File: config.mk
export PLATFORM = asap7
export DESIGN_NAME = lsu_bus_if
export DESIGN_NICKNAME = d
export VERILOG_FILES = /design/src/rtl/lsu_bus_if.sv
export SDC_FILE = /design/constraint.sdc
export NUM_CORES = 1
export LEC_CHECK = 0
export BUFFER_PORTS_ARGS = -buffer_cell BUFx4_ASAP7_75t_R
export CORE_ASPECT_RATIO = 1.2
export CORE_MARGIN = 1.2
export CORE_UTILIZATION = 55
export CORNER = BC
export CTS_CLUSTER_SIZE = 25
export DETAILED_ROUTE_END_ITERATION = 8
export PLACE_DENSITY_LB_ADDON = 0.12
export SLEW_MARGIN = 0
export SYNTH_ARGS = -nofsm -noshare
export SYNTH_HDL_FRONTEND = slang
export SYNTH_SLANG_ARGS = --single-unit
File: constraint.sdc
# times in ps, capacitances in fF
create_clock -name clk_i -period 580 [get_ports clk_i]
set_input_delay 29 -clock clk_i [delete_from_list [all_inputs] [get_ports clk_i]]
set_output_delay 29 -clock clk_i [all_outputs]
set_load 1 [all_outputs]
File: src/rtl/lsu_bus_if.sv
// lsu_bus_if: load/store unit between the core address/data path and a
// req/gnt/rvalid data memory bus. Takes one request at a time, steers store
// bytes onto lanes, generates byte enables, and extracts and extends load data.
//
// Optional build macro: LSU_MISALIGN_SPLIT_EN
//   undefined : any misaligned access completes with resp_err_o = 1 and no bus access
//   defined   : misaligned accesses run in hardware, word-crossing ones as two beats
//
// Parameter TIMEOUT: cycles in a WAIT state without rvalid before the access
// fails with an error. A value of 0 disables the timeout.
//
// Ports
//   clk_i, rst_ni        clock (rising edge), asynchronous active-low reset
//   req_valid_i/ready_o  core request handshake (ready only while idle)
//   req_we_i             1 = store, 0 = load
//   req_addr_i           byte address
//   req_wdata_i          right-aligned store data
//   req_funct3_i         RV32I load/store funct3
//   resp_valid_o         one-cycle completion pulse
//   resp_rdata_o         extended load data (0 for stores and errors)
//   resp_err_o           access error, qualified by resp_valid_o
//   busy_o               high while an access is in flight
//   mem_req_o/gnt_i      bus request handshake
//   mem_addr_o           word address
//   mem_we_o, mem_be_o   bus write and byte enables
//   mem_wdata_o          lane-steered store data
//   mem_rvalid_i         bus response
//   mem_rdata_i          bus read data
//   mem_err_i            bus error, qualified by mem_rvalid_i
module lsu_bus_if #(
  parameter int unsigned TIMEOUT = 256
) (
  input  logic        clk_i,
  input  logic        rst_ni,
  input  logic        req_valid_i,
  output logic        req_ready_o,
  input  logic        req_we_i,
  input  logic [31:0] req_addr_i,
  input  logic [31:0] req_wdata_i,
  input  logic [2:0]  req_funct3_i,
  output logic        resp_valid_o,
  output logic [31:0] resp_rdata_o,
  output logic        resp_err_o,
  output logic        busy_o,
  output logic        mem_req_o,
  input  logic        mem_gnt_i,
  output logic [31:0] mem_addr_o,
  output logic        mem_we_o,
  output logic [3:0]  mem_be_o,
  output logic [31:0] mem_wdata_o,
  input  logic        mem_rvalid_i,
  input  logic [31:0] mem_rdata_i,
  input  logic        mem_err_i
);

  localparam int unsigned CNT_W = (TIMEOUT < 2) ? 1 : $clog2(TIMEOUT + 1);
  localparam bit          TO_EN = (TIMEOUT != 0);

  typedef enum logic [2:0] {IDLE, REQ, WAIT, REQ2, WAIT2, RESP} state_e;

  state_e             state_q;
  logic               req_ready_q, busy_q;
  logic               resp_valid_q, resp_err_q;
  logic [31:0]        resp_rdata_q;
  logic               mem_req_q, mem_we_q;
  logic [3:0]         mem_be_q, be_hi_q;
  logic [31:0]        mem_addr_q, mem_wdata_q, rdata1_q;
  logic               we_q, split_q;
  logic [1:0]         off_q;
  logic [2:0]         funct3_q;
  logic [CNT_W-1:0]   cnt_q;

  // Request decode, evaluated on the incoming request while idle.
  logic [1:0]  req_off_c, req_sz_c;
  logic        illegal_c, misal_err_c, split_c;
  logic [3:0]  size_mask_c;
  logic [7:0]  be8_c;
  logic [31:0] wrep_c, wrot_c;

  assign req_off_c = req_addr_i[1:0];
  assign req_sz_c  = req_funct3_i[1:0];

  // Loads allow 0,1,2,4,5; stores allow 0,1,2.
  assign illegal_c = req_we_i ? (req_funct3_i >= 3'd3)
                              : ((req_sz_c == 2'd3) || (req_funct3_i == 3'd6));

`ifdef LSU_MISALIGN_SPLIT_EN
  assign split_c     = ((req_sz_c == 2'd1) && (req_off_c == 2'd3)) ||
                       ((req_sz_c == 2'd2) && (req_off_c != 2'd0));
  assign misal_err_c = 1'b0;
`else
  assign split_c     = 1'b0;
  assign misal_err_c = ((req_sz_c == 2'd1) && req_off_c[0]) ||
                       ((req_sz_c == 2'd2) && (req_off_c != 2'd0));
`endif

  always_comb begin
    size_mask_c = 4'b1111;
    wrep_c      = req_wdata_i;
    case (req_sz_c)
      2'd0: begin
        size_mask_c = 4'b0001;
        wrep_c      = {4{req_wdata_i[7:0]}};
      end
      2'd1: begin
        size_mask_c = 4'b0011;
        wrep_c      = {2{req_wdata_i[15:0]}};
      end
      default: ;
    endcase
  end

  // Low nibble is the first-beat enable, high nibble the second beat.
  assign be8_c = {4'b0000, size_mask_c} << req_off_c;

  // Rotating the replicated data by the offset puts every byte on its lane
  // for both beats of a split access as well as for single accesses.
  always_comb begin
    wrot_c = wrep_c;
    case (req_off_c)
      2'd1:    wrot_c = {wrep_c[23:0], wrep_c[31:24]};
      2'd2:    wrot_c = {wrep_c[15:0], wrep_c[31:16]};
      2'd3:    wrot_c = {wrep_c[7:0],  wrep_c[31:8]};
      default: ;
    endcase
  end

  // Load extraction from the (possibly two-beat) read data.
  logic [31:0] rd_lo_c, rd_hi_c, rd_val_c, ld_data_c;
  logic [63:0] rd_cat_c;

  assign rd_lo_c  = (state_q == WAIT2) ? rdata1_q    : mem_rdata_i;
  assign rd_hi_c  = (state_q == WAIT2) ? mem_rdata_i : 32'd0;
  assign rd_cat_c = {rd_hi_c, rd_lo_c} >> {off_q, 3'b000};
  assign rd_val_c = rd_cat_c[31:0];

  always_comb begin
    ld_data_c = rd_val_c;
    case (funct3_q)
      3'd0:    ld_data_c = {{24{rd_val_c[7]}},  rd_val_c[7:0]};
      3'd1:    ld_data_c = {{16{rd_val_c[15]}}, rd_val_c[15:0]};
      3'd4:    ld_data_c = {24'd0, rd_val_c[7:0]};
      3'd5:    ld_data_c = {16'd0, rd_val_c[15:0]};
      default: ;
    endcase
  end

  logic [CNT_W-1:0] cnt_inc_c;
  logic             to_hit_c;

  assign cnt_inc_c = cnt_q + CNT_W'(1);
  assign to_hit_c  = TO_EN && (cnt_inc_c == CNT_W'(TIMEOUT));

  // Control FSM with registered outputs.
  always_ff @(posedge clk_i or negedge rst_ni) begin
    if (!rst_ni) begin
      state_q      <= IDLE;
      req_ready_q  <= 1'b1;
      busy_q       <= 1'b0;
      resp_valid_q <= 1'b0;
      resp_err_q   <= 1'b0;
      resp_rdata_q <= 32'd0;
      mem_req_q    <= 1'b0;
      mem_we_q     <= 1'b0;
      mem_be_q     <= 4'd0;
      be_hi_q      <= 4'd0;
      mem_addr_q   <= 32'd0;
      mem_wdata_q  <= 32'd0;
      rdata1_q     <= 32'd0;
      we_q         <= 1'b0;
      split_q      <= 1'b0;
      off_q        <= 2'd0;
      funct3_q     <= 3'd0;
      cnt_q        <= '0;
    end else begin
      resp_valid_q <= 1'b0;
      case (state_q)
        IDLE: begin
          if (req_valid_i) begin
            we_q        <= req_we_i;
            off_q       <= req_off_c;
            funct3_q    <= req_funct3_i;
            split_q     <= split_c;
            req_ready_q <= 1'b0;
            busy_q      <= 1'b1;
            if (illegal_c || misal_err_c) begin
              state_q      <= RESP;
              resp_valid_q <= 1'b1;
              resp_err_q   <= 1'b1;
              resp_rdata_q <= 32'd0;
            end else begin
              state_q     <= REQ;
              mem_req_q   <= 1'b1;
              mem_addr_q  <= {req_addr_i[31:2], 2'b00};
              mem_we_q    <= req_we_i;
              mem_be_q    <= be8_c[3:0];
              be_hi_q     <= be8_c[7:4];
              mem_wdata_q <= wrot_c;
            end
          end
        end
        REQ, REQ2: begin
          if (mem_gnt_i) begin
            mem_req_q <= 1'b0;
            cnt_q     <= '0;
            state_q   <= (state_q == REQ) ? WAIT : WAIT2;
          end
        end
        WAIT: begin
          if (mem_rvalid_i) begin
            if (mem_err_i || !split_q) begin
              state_q      <= RESP;
              resp_valid_q <= 1'b1;
              resp_err_q   <= mem_err_i;
              resp_rdata_q <= (mem_err_i || we_q) ? 32'd0 : ld_data_c;
            end else begin
              // First beat of a split access done; issue the next word.
              rdata1_q   <= mem_rdata_i;
              state_q    <= REQ2;
              mem_req_q  <= 1'b1;
              mem_addr_q <= mem_addr_q + 32'd4;
              mem_be_q   <= be_hi_q;
            end
          end else if (to_hit_c) begin
            state_q      <= RESP;
            resp_valid_q <= 1'b1;
            resp_err_q   <= 1'b1;
            resp_rdata_q <= 32'd0;
          end else begin
            cnt_q <= cnt_inc_c;
          end
        end
        WAIT2: begin
          if (mem_rvalid_i) begin
            state_q      <= RESP;
            resp_valid_q <= 1'b1;
            resp_err_q   <= mem_err_i;
            resp_rdata_q <= (mem_err_i || we_q) ? 32'd0 : ld_data_c;
          end else if (to_hit_c) begin
            state_q      <= RESP;
            resp_valid_q <= 1'b1;
            resp_err_q   <= 1'b1;
            resp_rdata_q <= 32'd0;
          end else begin
            cnt_q <= cnt_inc_c;
          end
        end
        RESP: begin
          state_q      <= IDLE;
          req_ready_q  <= 1'b1;
          busy_q       <= 1'b0;
          resp_err_q   <= 1'b0;
          resp_rdata_q <= 32'd0;
        end
        default: begin
          state_q     <= IDLE;
          req_ready_q <= 1'b1;
          busy_q      <= 1'b0;
          mem_req_q   <= 1'b0;
        end
      endcase
    end
  end

  assign req_ready_o  = req_ready_q;
  assign busy_o       = busy_q;
  assign resp_valid_o = resp_valid_q;
  assign resp_err_o   = resp_err_q;
  assign resp_rdata_o = resp_rdata_q;
  assign mem_req_o    = mem_req_q;
  assign mem_addr_o   = mem_addr_q;
  assign mem_we_o     = mem_we_q;
  assign mem_be_o     = mem_be_q;
  assign mem_wdata_o  = mem_wdata_q;

endmodule

# [Word level (Yosys, flattened, before mapping)]
# Cells that the tools add are included.
[word_totals] ram_bits=0 romBits=0 latchBits=0 memories=0 reg_bits=124
[classes] add_sub_neg=1 eq_ne=24 div=0 mux=48 mul=0 order_cmp=1 reduce_logical=26 bitwise_logic=4 n_shift=2
[ops] op="32-bit 2-to-1 mux" n=10
[ops] op="32-bit case mux with 3 select lines" n=2
[ops] op="32-bit case mux with 4 select lines" n=1
[ops] op="32-bit case mux with 2 select lines" n=1
[ops] op="64-bit by 5-bit right shift with 32-bit output" n=1
[ops] op="9-bit 2-to-1 mux" n=3
[ops] op="3-bit 2-to-1 mux" n=6
[ops] op="9-bit case mux with 2 select lines" n=1
[ops] op="3-bit == test (second input constant)" n=5
[ops] op="1-bit 2-to-1 mux" n=14
[ops] op="2-bit inequality test (second input constant)" n=7
[ops] op="4-bit 2-to-1 mux" n=3
[ops] op="9-bit by 1-bit adder with 9-bit output (second input constant)" n=1
[ops] op="9-bit == test (second input constant)" n=1
[ops] op="3-bit case mux with 3 select lines" n=1
[ops] op="2-bit == test (second input constant)" n=4
[ops] op="4-bit case mux with 2 select lines" n=1
[ops] op="4-bit AND reduction" n=2
[ops] op="3-bit by 1-bit == test with 1-bit output (second input constant)" n=2
[ops] op="3-bit by 2-bit == test with 1-bit output (second input constant)" n=2
[ops] op="3-bit zero test" n=2
[ops] op="1-bit case mux with 2 select lines" n=3
[ops] op="1-bit case mux with 3 select lines" n=2
[ops] op="3-bit AND reduction" n=2
[ops] op="other kinds (16)" n=29

# [Depth between registers and ports, before layout]
[depth] word_depth=7 ltp_mapped=9

# [Worst setup path after synthesis]
# No wires, ideal clock.
[synth_path] path_type="reg-to-reg" from="register cnt_q[0]" to="register resp_err_q, in the netlist resp_err_o" required_time_ps=565.4 period_less_slack_ps=235.0 path_slack_ps=345.0 stages_incl_launch_ff=9 arrival_ps=220.4 setup_time_ps=14.6 cell_sequence="DFFASRHQNx1 > OR3x1 > BUFx6f > OR5x1 > NAND2x1 > AO21x2 > BUFx6f > AND3x1 > AO21x2"
[synth_via] elab_chain_len=4
[synth_lines] item="from (decl)" line_no="71" text="logic [CNT_W-1:0] cnt_q;"
[synth_lines] item="from (signal assigned)" line_no="230" text="cnt_q <= cnt_inc_c;"
[synth_lines] item="from (signal assigned)" line_no="245" text="cnt_q <= cnt_inc_c;"
[synth_lines] item="9-bit by 1-bit adder with 9-bit output" line_no="151" text="assign cnt_inc_c = cnt_q + CNT_W'(1);"
[synth_lines] item="9-bit == test" line_no="152" text="assign to_hit_c = TO_EN && (cnt_inc_c == CNT_W'(TIMEOUT));"
[synth_lines] item="3-bit by 1-bit inequality test with 1-bit output (no line)"
[synth_lines] item="4-bit AND reduction (no line)"
[synth_lines] item="to (signal assigned)" line_no="214" text="resp_err_q <= mem_err_i;"
[synth_lines] item="to (signal assigned)" line_no="237" text="resp_err_q <= mem_err_i;"
[synth_lines] item="to (decl)" line_no="63" text="logic resp_valid_q, resp_err_q;"
# Every way passes these cells.
# A chain may end at the register's enable or synchronous reset.

# [Worst setup path after layout]
[layout_path] from="register state_q[2]" to="register mem_wdata_q[2], in the netlist mem_wdata_o[2]"
[layout_via] elab_chain_len=2
[layout_lines] item="from (decl)" line_no="61" text="state_e state_q;"
[layout_lines] item="from (signal assigned)" line_no="206" text="state_q <= (state_q == REQ) ? WAIT : WAIT2;"
[layout_lines] item="3-bit zero test" line_no="177" text="case (state_q)"
[layout_lines] item="3-bit AND reduction (no line)"
[layout_lines] item="to (signal assigned)" line_no="198" text="mem_wdata_q <= wrot_c;"
[layout_lines] item="to (decl)" line_no="67" text="logic [31:0] mem_addr_q, mem_wdata_q, rdata1_q;"
# Every way passes these cells.

==> results.ini <==
[status]
status=complete, but fails checks
failed_checks=hold timing

[cts]
cts_hold_buf=36
cts_tree=built
cts_setup_buffers=0
cts_buffers=17
clock_sinks=122
clockBufferDepth=2
h-tree-depth=4
clock-root-buffer=BUFx4
clk_latency_ps=62
path_clk_slew_ps=11
ctsResizeCount=0

[drt]
drtAntennaViolNets=0
viasPerCell=7.09
num_vias=9299
dr.first_iter.drc_count=321
drt-pass1-iter-count=4
drc=0
wl_um=2680
wire_per_inst_um=2.05

[setup_path]
crit_family=simple AND/OR/NAND/NOR gates
path_buf_inv=1
crit_chain=AND2x2 > AND3x1 > BUFx3 > NAND2x2 > AND2x2 > AO21x1
path_max_fanout=71
cp-end-kind=register
startpoint_type=register
required_ps=627
crit_type=register to register
crit_top_cell=AND2x2
cp.arrival_ps=411
slowest_stage=NAND2x2
cpPeakStageDelay_ps=112

[logic_synthesis]
postSynthCellCount=857
synth_cell_types=35
synth.avg_cell_area_um2=0.131
synth_compound_area_frac=0.294
synthSimpleGateAreaFrac=0.194
syn_area_um2=112
yosysSeqAreaShare=0.413
synth_seq_cells=122
synth_fa_ha_area_frac=0.00117
synth-xor-area-share=0.00143
yosys_warnings=1
synth_comb_area_leader=compound AO/OA/AOI/OAI gates

[global_route]
grt_max_degree=123
globalRouteTotalUtil=0.117
grt_pass1_vias=8463
grt_overflow_total=0
grt_pass1_wl_um=4280

[power_and_ir_drop]
combPwrFrac=0.503
p_leak_nw=76.1
clock_power_share=0.191
pwr-share-seq=0.306
power.switching_uw=702
switching_share=0.362
p_per_area_nw_per_um2=13300
cellInternalPower_mw=1.24
ir_drop_uv=4090

[die]
die_w_um=15.4
io_pins=212
dieArea_um2=278
start_util=0.561
rows=57
die_y_um=18.0
design.core.area_um2=199

[min_path]
hold_class=input port to async pin

[timing]
setup_viol=0
fin_crit_sh=0.628
hold_viol=6
fin_crit_ps=364
clock_skew_ps=3.99
whs_ps=-0.560
fin_ws_ps=216
max_slew_margin=0.0146
slew_viol_final=0
max_clock_freq_ghz=2.75
worstMarginPinSlew_ps=315
fin_setup_tns_ps=0
rsz0062_at_grt=false

[cells_and_area]
final_area_um2=146
final_common_cell=BUFx4
layout_common_cells=BUFx4 (210), AO21x1 (136), INVx1 (126), DFFASRHQNx1 (122), TIEHIx1 (122)
syn2layout_area_growth_pct=30.1
num_antenna_cells=0
fin_nets=1290
drive_gt1_frac=0.360

[placed_design]
hpwl_um=1960
placed_area_um2=137
gp_congestion=0.549
port_buffers=209
dpl_worst_slack_ps=226

[flow_run]
maxCapViolCount=0

-- through the flow --
stage | hold WS [ps] | util | std cells | total power, mW
6_report | -0.560 | 0.730 | 1311 | 1.94
5_1_grt | 0.627 | 0.730 | 1311 | 2.01
4_1_cts | 0.559 | 0.728 | 1308 | 1.94
3_5_place_dp | 39.1 | 0.688 | 1240 | 1.57
3_3_place_gp | 37.9 | 0.688 | 1240 | 1.56
2_1_floorplan | 3.21 | - | 979 | 1.28
-- area by class of cell --
cell class                 count  area, um^2
sequential                   122        46.2
clock buffer                  22        4.42
tie                          124        5.42
clock inverter                10        1.12
inverter                     127        5.58
tap                          114        3.32
timing repair buffer         252        24.5
multi-input combinational    540        54.9
fill                        1114        53.9
-- final timing paths --
| kind | startpoint | cells past startpoint | slack (ps) | endpoint |
|---|---|---|---|---|
| max | state_q[2]$_DFFE_PN0P_ | 6 | 216 | mem_wdata_o[2]$_DFFE_PN0P_ |
| min | rst_ni | 2 | -0.6 | mem_addr_o[15]$_DFFE_PN0P_ |
| max reg2reg | state_q[2]$_DFFE_PN0P_ | 6 | 216 | mem_wdata_o[2]$_DFFE_PN0P_ |
| min reg2reg | resp_rdata_o[16]$_DFFE_PN0P_ | 1 | 39 | resp_rdata_o[16]$_DFFE_PN0P_ |
| max in group asynchronous | rst_ni | 2 | 429 | req_ready_o$_DFFE_PN1P_ |
| min in group clk_i | mem_gnt_i | 4 | 3 | state_q[0]$_DFFE_PN0P_ |
-- power by group through the flow --
stage                     combinational [mW]  sequential [mW]  clock (mW)
after floorplan                        0.730            0.549           0
after global placement                 0.960            0.596           0
after detailed placement               0.969            0.599           0
after CTS                              0.976            0.593       0.372
after global routing                    1.02            0.602       0.383
final                                  0.975            0.593       0.371
-- worst register-to-register path, stage by stage (launching register included) --
cell and delay, ps:
DFFASRHQNx1 78, AND2x2 33, AND3x1 14, BUFx3 35, NAND2x2 127, AND2x2 52
AO21x1 13
-- kinds of logic (layout without fill, tap and decap cells) --
logic type	count (synthesis)	count (layout)
compound gates	306	306
simple gates	232	232
buf+inv	193	411
flops	122	122
other cells	2	124
fa+ha+maj	1	1
xor+xnor	1	1
-- sequential cells by signal (all words and copies together), names as in the netlist, 2 cells and up --
register and cells:
cnt_q 9, resp_rdata_o 32, funct3_q 3, state_q 3, mem_be_o 4, mem_wdata_o 32, mem_addr_o 30, off_q 2
-- per-layer routing --
metal,wire length [um],track usage
M6,0,0
M7,0,0
M5,112,0.0305
M2,914,0.261
M4,306,0.0412
M3,1350,0.240
-- Yosys cell counts (all sizes together) --
library cell  count  area share
TIEHI             1     0.00039
DFFASRHQN       122        0.41
MAJ               1      0.0012
INV             127       0.050
AOI221            1      0.0018
OR2              24       0.019
AO22              1      0.0012
OR5               3      0.0031
OAI22             9       0.012
TIELO             1     0.00039
OAI21            12       0.013
NAND2            30       0.023
AOI21            29       0.030
NOR3             14       0.020
AND4              1     0.00091
NOR2             20       0.016
OR4               4      0.0036
NAND3             2      0.0029
AO32             14       0.015
OA211            22       0.023
AO21            139        0.11
AOI211            5      0.0078
XOR2              1      0.0014
OR3               8      0.0063
AND3             71       0.056
AO221            28       0.036
AOI22             8       0.010
BUF              66       0.046
OA21             38       0.035
AND2             55       0.043
No activity file was read; power rests on OpenSTA's default activity.
